`src/rtl/seq_divide_unit.sv`:
```
// Multi-cycle signed 32-bit restoring divider feeding the HI/LO registers.
// One quotient bit per clock; quotient lands in lo_out, remainder in hi_out.
module seq_divide_unit (
  input  logic        clock,
  input  logic        clear,
  input  logic        start,
  input  logic [31:0] dividend,
  input  logic [31:0] divisor,
  output logic        busy,
  output logic        done,
  output logic        div_by_zero,
  output logic [31:0] lo_out,
  output logic [31:0] hi_out
);

  localparam int unsigned W  = 32;
  localparam int unsigned CW = 5;

  typedef enum logic [1:0] {
    S_IDLE = 2'd0,
    S_CALC = 2'd1,
    S_FIX  = 2'd2,
    S_DONE = 2'd3
  } state_t;

  state_t          r_state;
  state_t          w_next;
  logic [W:0]      r_rem;
  logic [W-1:0]    r_q;
  logic [W-1:0]    r_dvs_mag;
  logic [CW-1:0]   r_cnt;
  logic            r_q_neg;
  logic            r_r_neg;
  logic            r_busy;
  logic            r_done;
  logic            r_dbz;
  logic [W-1:0]    r_lo;
  logic [W-1:0]    r_hi;

  logic            w_accept;
  logic            w_dvs_zero;
  logic [W-1:0]    w_dvd_mag;
  logic [W-1:0]    w_dvs_mag;
  logic [W:0]      w_rem_sh;
  logic [W:0]      w_trial;

  // Operand magnitudes; the most negative value maps onto itself as unsigned.
  assign w_accept   = start && ((r_state == S_IDLE) || (r_state == S_DONE));
  assign w_dvs_zero = (divisor == '0);
  assign w_dvd_mag  = dividend[W-1] ? W'(-dividend) : dividend;
  assign w_dvs_mag  = divisor[W-1]  ? W'(-divisor)  : divisor;

  // One restoring step: shift {rem, q} left, then trial-subtract the divisor.
  assign w_rem_sh = {r_rem[W-1:0], r_q[W-1]};
  assign w_trial  = w_rem_sh - {1'b0, r_dvs_mag};

  always_ff @(posedge clock or posedge clear) begin
    if (clear) begin
      r_state <= S_IDLE;
    end else begin
      r_state <= w_next;
    end
  end

  always_comb begin
    w_next = r_state;
    case (r_state)
      S_IDLE, S_DONE: begin
        if (start) begin
          w_next = w_dvs_zero ? S_DONE : S_CALC;
        end else begin
          w_next = S_IDLE;
        end
      end
      S_CALC: begin
        if (r_cnt == CW'(W - 1)) begin
          w_next = S_FIX;
        end
      end
      S_FIX:   w_next = S_DONE;
      default: w_next = S_IDLE;
    endcase
  end

  always_ff @(posedge clock or posedge clear) begin
    if (clear) begin
      r_rem     <= '0;
      r_q       <= '0;
      r_dvs_mag <= '0;
      r_cnt     <= '0;
      r_q_neg   <= 1'b0;
      r_r_neg   <= 1'b0;
      r_lo      <= '0;
      r_hi      <= '0;
    end else if (w_accept) begin
      r_q_neg   <= dividend[W-1] ^ divisor[W-1];
      r_r_neg   <= dividend[W-1];
      r_q       <= w_dvd_mag;
      r_dvs_mag <= w_dvs_mag;
      r_rem     <= '0;
      r_cnt     <= '0;
      if (w_dvs_zero) begin
        r_lo <= '1;
        r_hi <= dividend;
      end
    end else if (r_state == S_CALC) begin
      r_rem <= w_trial[W] ? w_rem_sh : w_trial;
      r_q   <= {r_q[W-2:0], ~w_trial[W]};
      r_cnt <= r_cnt + CW'(1);
    end else if (r_state == S_FIX) begin
      r_lo <= r_q_neg ? W'(-r_q) : r_q;
      r_hi <= r_r_neg ? W'(-r_rem[W-1:0]) : r_rem[W-1:0];
    end
  end

  // Status flags registered from the next state so they line up with it.
  always_ff @(posedge clock or posedge clear) begin
    if (clear) begin
      r_busy <= 1'b0;
      r_done <= 1'b0;
      r_dbz  <= 1'b0;
    end else begin
      r_busy <= (w_next == S_CALC) || (w_next == S_FIX);
      r_done <= (w_next == S_DONE);
      r_dbz  <= w_accept && w_dvs_zero;
    end
  end

  assign busy        = r_busy;
  assign done        = r_done;
  assign div_by_zero = r_dbz;
  assign lo_out      = r_lo;
  assign hi_out      = r_hi;

endmodule

```
`config.mk`:
```
export PLATFORM = ihp-sg13g2
export DESIGN_NAME = seq_divide_unit
export DESIGN_NICKNAME = d
export VERILOG_FILES = /design/src/rtl/seq_divide_unit.sv
export SDC_FILE = /design/constraint.sdc
export NUM_CORES = 1
export LEC_CHECK = 0
export BUFFER_PORTS_ARGS = -buffer_cell sg13g2_buf_2
export CAP_MARGIN = 20
export CELL_PAD_IN_SITES_DETAIL_PLACEMENT = 0
export CELL_PAD_IN_SITES_GLOBAL_PLACEMENT = 1
export CORE_ASPECT_RATIO = 0.75
export CORE_MARGIN = 25
export CORE_UTILIZATION = 40
export CTS_CLUSTER_SIZE = 4
export DETAILED_ROUTE_END_ITERATION = 8
export PLACE_DENSITY = 0.7
export SLEW_MARGIN = 20
export SYNTH_ARGS = -nofsm -noshare
export SYNTH_HDL_FRONTEND = slang
export SYNTH_SLANG_ARGS = --single-unit
```
`constraint.sdc`:
```
create_clock -name clock -period 4.75 [get_ports clock]
set_input_delay 0.475 -clock clock [delete_from_list [all_inputs] [get_ports clock]]
set_output_delay 0.475 -clock clock [all_outputs]
set_load 0.1 [all_outputs]
```
==> reports/summary.txt, run 1 <==
Area contributors post-synth -> dfrbpq_1 (39%), o21ai_1 (7.5%), xnor2_1 (5.6%)
Metal3 wire len -> 26,200 microns
Post-CTS Resized -> 0
PortBufs -> 133
Final ANT Viol Nets -> 0
normalized max-slew margin -> 75.3%
DR vias -> 10,833
largest net degree at the start of global routing -> 17
Seq. cell area -> 8430 sq um
outcome -> finished, violations left
vias in the first global route -> 11,256
worst min-delay path startpoint -> divisor[31]
GR Overflow Total -> 0
Critical Path End Type -> flop
Total GRT Usage -> 8.45%
Die Ht -> 252 microns
Crit Path Category -> flop to flop
Inserted Diodes -> 0
Pwr Total -> 7.82 mW
Metal4 wire len -> 883 microns
crit start category -> flop
die area -> 80,500 sq um
synth-to-layout area growth -> 11.6%
antenna violations before repair -> 0
MaxCap Viol Count -> 0
Unique masters post-synth -> 35
Setup Viol. Count Final -> 0
worst min path class -> primary input to flop
crit share post-route -> 70.9%
CTS tree -> built
share of the synthesized area in the top cell type -> 38.7%
max incr delay on CP -> 0.39 ns
pins over their fanout limit -> 1
Mapped Nets -> 1,604
clock slew at reported path FFs -> 0.03 ns
final net count -> 1,793
TritonRoute pass-1 iters -> 5
initial DRC count -> 570
synthesis-stage register bit count -> 172
post-layout util -> 45.1%
Yosys warnings -> 1
row count -> 53
final hold vios -> 0
Gate Count Post-Synth -> 1,537
per-cell routed wire length -> 30.2 microns
Tapcells -> 0
Synth Cell Area -> 21,800 sq um
Critical Path Most Common Cell -> o21ai_1
syn avg cell area -> 14.2 sq um
PD cells -> 322 nW/um^2
setup_tns -> 0 ns
CP Cell Sequence -> inv_1, a221oi_1, o21ai_1, and2_1, o21ai_1, o21ai_1, a21oi_1, nand4_1, o21ai_1, a21oi_1, nand3b_1, buf_1, buf_1, mux2_1, nand2b_1
Post CTS Setup Buffer Count -> 0
Remaining DRCs -> 0
leading cell type in the layout, fill and taps excluded -> o21ai_1
first-pass GRT wire length -> 80,000 microns
root buf cell -> buf_8
register area share after synthesis -> 38.7%
failing checks -> max-fanout violations
DP HPWL -> 42,700 microns
area of the multi-input gates -> 11,600 sq um
Tightest Pin Transition -> 0.620 ns
Die W -> 319 microns
Layout fillers -> 3,332
peak fanout along the critical path -> 8
H-tree levels -> 5
Routed WL -> 52,400 microns
share of layout cells above drive strength 1 -> 11.6%
slowest CP cell -> nand3b_1
clock sink count -> 172
Lkg Pwr -> 1970 nW
clk_skew -> 0.00746 ns
critical path startpoint -> r_rem[1]$_DFFE_PP0P_
Longest Clk Path Bufs -> 3
Worst-Skew Late Latency -> 0.38 ns
Arrival @ worst endpoint -> 3.63 ns
Synth area leader -> dfrbpq_1
r2r startpoint -> r_rem[1]$_DFFE_PP0P_
most frequent cells in the layout -> o21ai_1 (180), dfrbpq_1 (172), nand2_1 (167)
fin. max-slew vios -> 0
Worst EP required -> 5.01 ns
CTS Buf Count -> 49
fin crit period -> 3.37 ns
CTS Hold Bufs -> 0
core area -> 53,900 sq um
DR vias/cell -> 6.24
fmax -> 297 MHz
GP Congestion -> 0.542
WL Metal2 -> 25,300 microns
Worst Hold Slack -> 0.263 ns
I/O pin cnt -> 134
worst vdd ir -> 5.21 mV
unrepaired setup endpoints after global routing -> no
Initial Utilization -> 40.4%
==> per-stage QoR <==
step | instance area, sq um | instances | worst slack, ns
4_1_cts | 24300 | 1736 | 1.35
6_report | 24300 | 1736 | 1.38
3_3_place_gp | 22700 | 1675 | 1.19
3_5_place_dp | 22700 | 1675 | 1.11
2_1_floorplan | 21800 | 1537 | 1.14
5_1_grt | 24300 | 1736 | 0.982
==> cells by family after synthesis <==
family          share of synthesized area [%]
compound gates                           16.4
xor+xnor                                 10.4
flops                                    38.7
buf+inv                                  8.27
mux                                      3.33
simple gates                             22.9
==> flip-flops by register name, summed over array words and instances, names as in the netlist, 2 cells and up <==
register,cells
hi_out,32
lo_out,32
r_cnt,5
r_dvs_mag,32
r_q,32
r_rem,32
r_state,2
==> power by group <==
| part | switching (mW) | internal, mW |
|---|---|---|
| clock network | 0.503 | 1.01 |
| registers | 0.429 | 2.66 |
| logic | 1.90 | 1.32 |
==> final cells by class <==
cell class	count	area share (%)
multi-input combinational	1133	47.5
sequential	172	34.7
timing repair buffer	268	9.01
clock buffer	49	6.19
inverter	102	2.31
clock inverter	12	0.269
==> routing by layer <==
metal,vias up,GRT usage [%],share of wire [%]
Metal1,5667,-,-
Metal2,5010,18.6,48
Metal3,150,15.3,50
Metal4,6,0.0939,1.7
Metal5,-,0,0.093
==> cells in the mapped netlist (all sizes together) <==
master	n
o21ai	180
nor4	20
or3	16
xnor2	84
xor2	72
mux2	40
buf	130
a21o	12
nand4	12
nand2b	60
or2	21
nand3b	6
nor2	134
a21oi	87
nor2b	33
nand2	167
dfrbpq	172
and4	4
nor3	54
or4	9
a221oi	12
nand3	14
and3	2
a22oi	75
and2	19
inv	102
==> critical path, delay by kind of cell, from the launching register on <==
family	cells	cell delay, ns
flops	1	0.25
buf+inv	3	0.54
mux	1	0.16
compound gates	7	1.39
simple gates	4	0.91
==> final timing paths <==
kind	end	slack (ns)	depth (start not counted)
min in group asynchronous	busy$_DFF_PP0_	0.46	2
max in group asynchronous	lo_out[16]$_DFFE_PP0P_	3.02	8
max reg2reg	r_rem[8]$_DFFE_PP0P_	1.38	15
min reg2reg	hi_out[8]$_DFFE_PP0P_	0.28	2
max	r_rem[8]$_DFFE_PP0P_	1.38	15
min	div_by_zero$_DFF_PP0_	0.26	2
(Power assumes the default switching activity.)
==> run 2: changes to the inputs <==
==> constraint.sdc (replaced) <==
create_clock -name clock -period 3.4 [get_ports clock]
set_input_delay 0.34 -clock clock [delete_from_list [all_inputs] [get_ports clock]]
set_output_delay 0.34 -clock clock [all_outputs]
set_load 0.1 [all_outputs]
==> reports/summary.txt, run 2 (same netlist as run 1, synthesis figures left out) <==
Remaining DRCs -> 0
Post CTS Setup Buffer Count -> 0
Critical Path End Type -> flop
MaxCap Viol Count -> 0
Crit Path Category -> flop to flop
CP Cell Sequence -> nor2b_1, nor4_2, and4_1, nand3b_1, o21ai_1, o21ai_1, a21oi_1, nand4_1, a21oi_1, o21ai_1, nand3b_1, buf_4, buf_4, buf_1, mux2_1, nand2b_1
Arrival @ worst endpoint -> 3.22 ns
CP Capture Point -> r_rem[4]$_DFFE_PP0P_
Final ANT Viol Nets -> 0
Final Instance Area -> 24,500 sq um
Post-CTS Resized -> 0
DP HPWL -> 43,100 microns
root buf cell -> buf_8
setup_tns -> 0 ns
Inserted Diodes -> 0
fin. max-slew vios -> 0
final net count -> 1,812
share of layout cells above drive strength 1 -> 12.1%
Die Ht -> 252 microns
Worst-Skew Late Latency -> 0.38 ns
per-cell routed wire length -> 29.9 microns
Initial Utilization -> 40.4%
Total GRT Usage -> 8.50%
Setup Viol. Count Final -> 0
antenna violations before repair -> 0
Tapcells -> 0
TritonRoute pass-1 iters -> 5
CTS Buf Count -> 49
crit start category -> flop
slowest CP cell -> nand4_1
Lkg Pwr -> 1960 nW
Worst Reg-to-Reg Cells -> 16
leading cell type in the layout, fill and taps excluded -> o21ai_1
H-tree levels -> 5
core area -> 53,900 sq um
row count -> 53
unrepaired setup endpoints after global routing -> no
reg2reg setup slack -> 0.44 ns
GP Congestion -> 0.545
r2r endpoint -> r_rem[4]$_DFFE_PP0P_
DP Area -> 22,900 sq um
critical path startpoint -> r_rem[17]$_DFFE_PP0P_
Routed WL -> 52,500 microns
Tightest Pin Transition -> 0.701 ns
failing checks -> max-fanout violations
vias in the first global route -> 11,597
PortBufs -> 133
DR vias -> 10,854
synth-to-layout area growth -> 12.4%
fin crit period -> 2.96 ns
final hold vios -> 0
GR Overflow Total -> 0
die area -> 80,500 sq um
normalized max-slew margin -> 72.0%
max incr delay on CP -> 0.27 ns
CTS tree -> built
Worst EP required -> 3.66 ns
clk_skew -> 0.00869 ns
Critical Path Most Common Cell -> o21ai_1
pins over their fanout limit -> 1
outcome -> finished, violations left
worst vdd ir -> 6.90 mV
initial DRC count -> 472
I/O pin cnt -> 134
Longest Clk Path Bufs -> 3
largest net degree at the start of global routing -> 17
worst min path class -> primary input to flop
peak fanout along the critical path -> 7
Worst Hold Slack -> 0.126 ns
crit share post-route -> 87.0%
clock slew at reported path FFs -> 0.03 ns
first-pass GRT wire length -> 80,000 microns
most frequent cells in the layout -> o21ai_1 (180), dfrbpq_1 (172), nand2_1 (167), buf_1 (143), buf_2 (140)
fmax -> 338 MHz
CTS Hold Bufs -> 0
Worst Setup Slack, final -> 0.441 ns
r2r startpoint -> r_rem[17]$_DFFE_PP0P_
worst slack, placed -> 0.230 ns
Die W -> 319 microns
PD cells -> 449 nW/um^2
clock sink count -> 172
DR vias/cell -> 6.18
-- run 2: changes by cell type in the layout (fill, tap and decap cells not counted) --
cell	change
buf_1	+9
buf_2	+6
buf_4	+3
buf_8	+1
inv_1	-1
inv_2	+1
-- run 2: per-stage QoR --
step	total power, mW	utilization [%]	std cells
3_5_place_dp	8.85	42.6	1694
3_3_place_gp	8.80	42.6	1694
2_1_floorplan	7.74	-	1537
4_1_cts	11.0	45.5	1755
6_report	11.0	45.5	1755
5_1_grt	11.7	45.5	1755
-- run 2: critical path, delay by kind of cell, from the launching register on --
family | cells | cell delay [ns]
multiplexers | 1 | 0.20
buffers and inverters | 3 | 0.44
AND/OR/NAND/NOR | 7 | 1.11
AO/OA/AOI/OAI | 5 | 0.85
flip-flops | 1 | 0.23
-- run 2: layer usage --
metal | track usage, % | vias to the layer above | wire [microns]
Metal4 | 0 | 0 | 589
Metal2 | 18.4 | 5009 | 25100
Metal5 | 0 | - | 0
Metal3 | 15.8 | 128 | 26900
Metal1 | - | 5717 | -
-- run 2: final cells by class --
class                      instances  area (sq um)
clock buffer                      49          1500
clock inverter                    12          65.3
fill                            3302         29400
inverter                         102           562
multi-input combinational       1133         11600
sequential                       172          8430
timing repair buffer             287          2380
-- run 2: worst min-delay path by stage --
stage	startpoint	end	depth (start not counted)
detailed placement	hi_out[4]$_DFFE_PP0P_	hi_out[4]$_DFFE_PP0P_	2
global placement	hi_out[12]$_DFFE_PP0P_	hi_out[12]$_DFFE_PP0P_	2
CTS	divisor[30]	div_by_zero$_DFF_PP0_	2
finish	divisor[30]	div_by_zero$_DFF_PP0_	2
global route	divisor[30]	div_by_zero$_DFF_PP0_	2
floorplan	r_q[6]$_DFFE_PP0P_	r_q[6]$_DFFE_PP0P_	2
-- run 2: report_power, final --
part	switching (mW)	internal, mW	total [mW]
sequential	0.566	3.71	4.28
combinational	2.72	1.87	4.59
clock	0.708	1.41	2.12
total	4.00	6.99	11.0
==> run 3: changes to the inputs <==
--- a/config.mk
+++ b/config.mk
@@ -5,7 +5,7 @@
 export SDC_FILE = /design/constraint.sdc
 export NUM_CORES = 1
 export LEC_CHECK = 0
-export BUFFER_PORTS_ARGS = -buffer_cell sg13g2_buf_2
+export BUFFER_PORTS_ARGS = -buffer_cell sg13g2_buf_4
 export CAP_MARGIN = 20
 export CELL_PAD_IN_SITES_DETAIL_PLACEMENT = 0
 export CELL_PAD_IN_SITES_GLOBAL_PLACEMENT = 1
==> reports/summary.txt, run 3 (same netlist as run 1, synthesis figures left out) <==
outcome -> finished, violations left
failing checks -> max-fanout violations
Tightest Pin Transition -> 0.688 ns
Routed WL -> 53,000 microns
CP delay by family, top -> compound AO/OA/AOI/OAI gates
worst min path class -> primary input to flop
Worst Reg-to-Reg Cells -> 15
clock sink count -> 172
die area -> 80,500 sq um
CP Cell Sequence -> inv_1, a221oi_1, o21ai_1, and2_1, o21ai_1, o21ai_1, a21oi_1, nand4_1, o21ai_1, a21oi_1, nand3b_1, buf_8, buf_1, nand2_1, nand4_1
share of layout cells above drive strength 1 -> 11.9%
worst vdd ir -> 9.01 mV
clk_skew -> 0.00653 ns
Arrival @ worst endpoint -> 3.14 ns
Post CTS Setup Buffer Count -> 0
leading cell type in the layout, fill and taps excluded -> o21ai_1
slowest CP cell -> nand4_1
root buf cell -> buf_8
most frequent cells in the layout -> o21ai_1 (180), dfrbpq_1 (172), nand2_1 (167), buf_4 (135)
Longest Clk Path Bufs -> 3
Setup Viol. Count Final -> 0
Worst-Skew Late Latency -> 0.38 ns
Crit Path Category -> flop to flop
normalized max-slew margin -> 72.5%
synth-to-layout area growth -> 15.3%
Die Ht -> 252 microns
Final Instance Count excl. Fillers -> 1,742
fin crit period -> 2.90 ns
CTS Hold Bufs -> 0
r2r startpoint -> r_rem[1]$_DFFE_PP0P_
Tapcells -> 0
DP HPWL -> 42,900 microns
largest net degree at the start of global routing -> 17
Critical Path End Type -> flop
Worst EP required -> 3.64 ns
H-tree levels -> 5
hold endpoint -> div_by_zero$_DFF_PP0_
Buf/Inv on CP -> 3
setup_tns -> 0 ns
antenna violations before repair -> 0
Lkg Pwr -> 1940 nW
unrepaired setup endpoints after global routing -> no
clock slew at reported path FFs -> 0.03 ns
Die W -> 319 microns
peak fanout along the critical path -> 8
initial DRC count -> 499
Initial Utilization -> 40.4%
first-pass GRT wire length -> 80,400 microns
row count -> 53
pins over their fanout limit -> 1
GP Congestion -> 0.539
reg2reg setup slack -> 0.50 ns
Final ANT Viol Nets -> 0
GR Overflow Total -> 0
DR vias/cell -> 6.33
vias in the first global route -> 11,618
Seq. cell area -> 8430 sq um
area of the multi-input gates -> 11,600 sq um
final hold vios -> 0
core area -> 53,900 sq um
Layout fillers -> 3,262
Post-CTS Resized -> 0
DR vias -> 11,033
crit share post-route -> 85.3%
placed cells -> 1,681
PD cells -> 438 nW/um^2
worst slack, placed -> 0.180 ns
Metal3 wire len -> 27,400 microns
Hold Crit Depth -> 2
Metal4 wire len -> 936 microns
WL Metal2 -> 24,600 microns
I/O pin cnt -> 134
post-layout util -> 46.6%
MaxCap Viol Count -> 0
Worst Setup Slack, final -> 0.499 ns
r2r endpoint -> r_q[0]$_DFFE_PP0P_
max incr delay on CP -> 0.30 ns
per-cell routed wire length -> 30.4 microns
TritonRoute pass-1 iters -> 6
Pwr Total -> 11.0 mW
Inserted Diodes -> 0
fin. max-slew vios -> 0
final net count -> 1,799
CTS Buf Count -> 49
CTS tree -> built
crit start category -> flop
PortBufs -> 133
worst min-delay path startpoint -> divisor[30]
Remaining DRCs -> 0
Total GRT Usage -> 8.54%
fmax -> 345 MHz
Critical Path Most Common Cell -> o21ai_1
run 3: worst max path at each step:
stage                                   endpoint  depth (start not counted)            startpoint  slack [ns]
after floorplan              r_q[30]$_DFFE_PP0P_                         16           dividend[0]        0.92
after global placement    hi_out[12]$_DFFE_PP0P_                         17            divisor[0]        0.28
after detailed placement  hi_out[13]$_DFFE_PP0P_                         16            divisor[0]        0.18
after CTS                     r_q[0]$_DFFE_PP0P_                         15  r_rem[1]$_DFFE_PP0P_        0.47
after global routing          r_q[0]$_DFFE_PP0P_                         15  r_rem[1]$_DFFE_PP0P_        0.20
final                         r_q[0]$_DFFE_PP0P_                         15  r_rem[1]$_DFFE_PP0P_        0.50
run 3: per-layer routing:
layer	global-route usage, %	share of wire (%)	vias to the layer above
Metal5	0	0	-
Metal1	-	-	5691
Metal2	18.2	47	5188
Metal4	0	1.8	0
Metal3	16.1	52	154
run 3: worst reg2reg max path, stage by stage, from the launching register on:
cell	delay [ns]
dfrbpq_1	0.26
inv_1	0.13
a221oi_1	0.25
o21ai_1	0.20
and2_1	0.16
o21ai_1	0.26
o21ai_1	0.16
a21oi_1	0.12
nand4_1	0.30
o21ai_1	0.14
a21oi_1	0.09
nand3b_1	0.16
buf_8	0.13
buf_1	0.14
nand2_1	0.13
nand4_1	0.11
run 3: area by class of cell:
class	count	area share [%]
Sequential cell	172	33.6
Clock inverter	12	0.260
Timing Repair Buffer	274	11.9
Clock buffer	49	5.99
Multi-Input combinational cell	1133	46.0
Inverter	102	2.24
run 3: power breakdown:
group	switching, mW	total, mW	internal, mW
Clock	0.694	2.10	1.41
Sequential	0.598	4.31	3.71
Combinational	2.66	4.59	1.93
Total	3.95	11.0	7.05
run 3: through the flow:
step,hold WS (ns),cell area (sq um)
CTS,0.118,25100
global placement,0.275,23500
detailed placement,0.279,23500
floorplan,0.263,21800
global route,0.110,25100
finish,0.143,25100
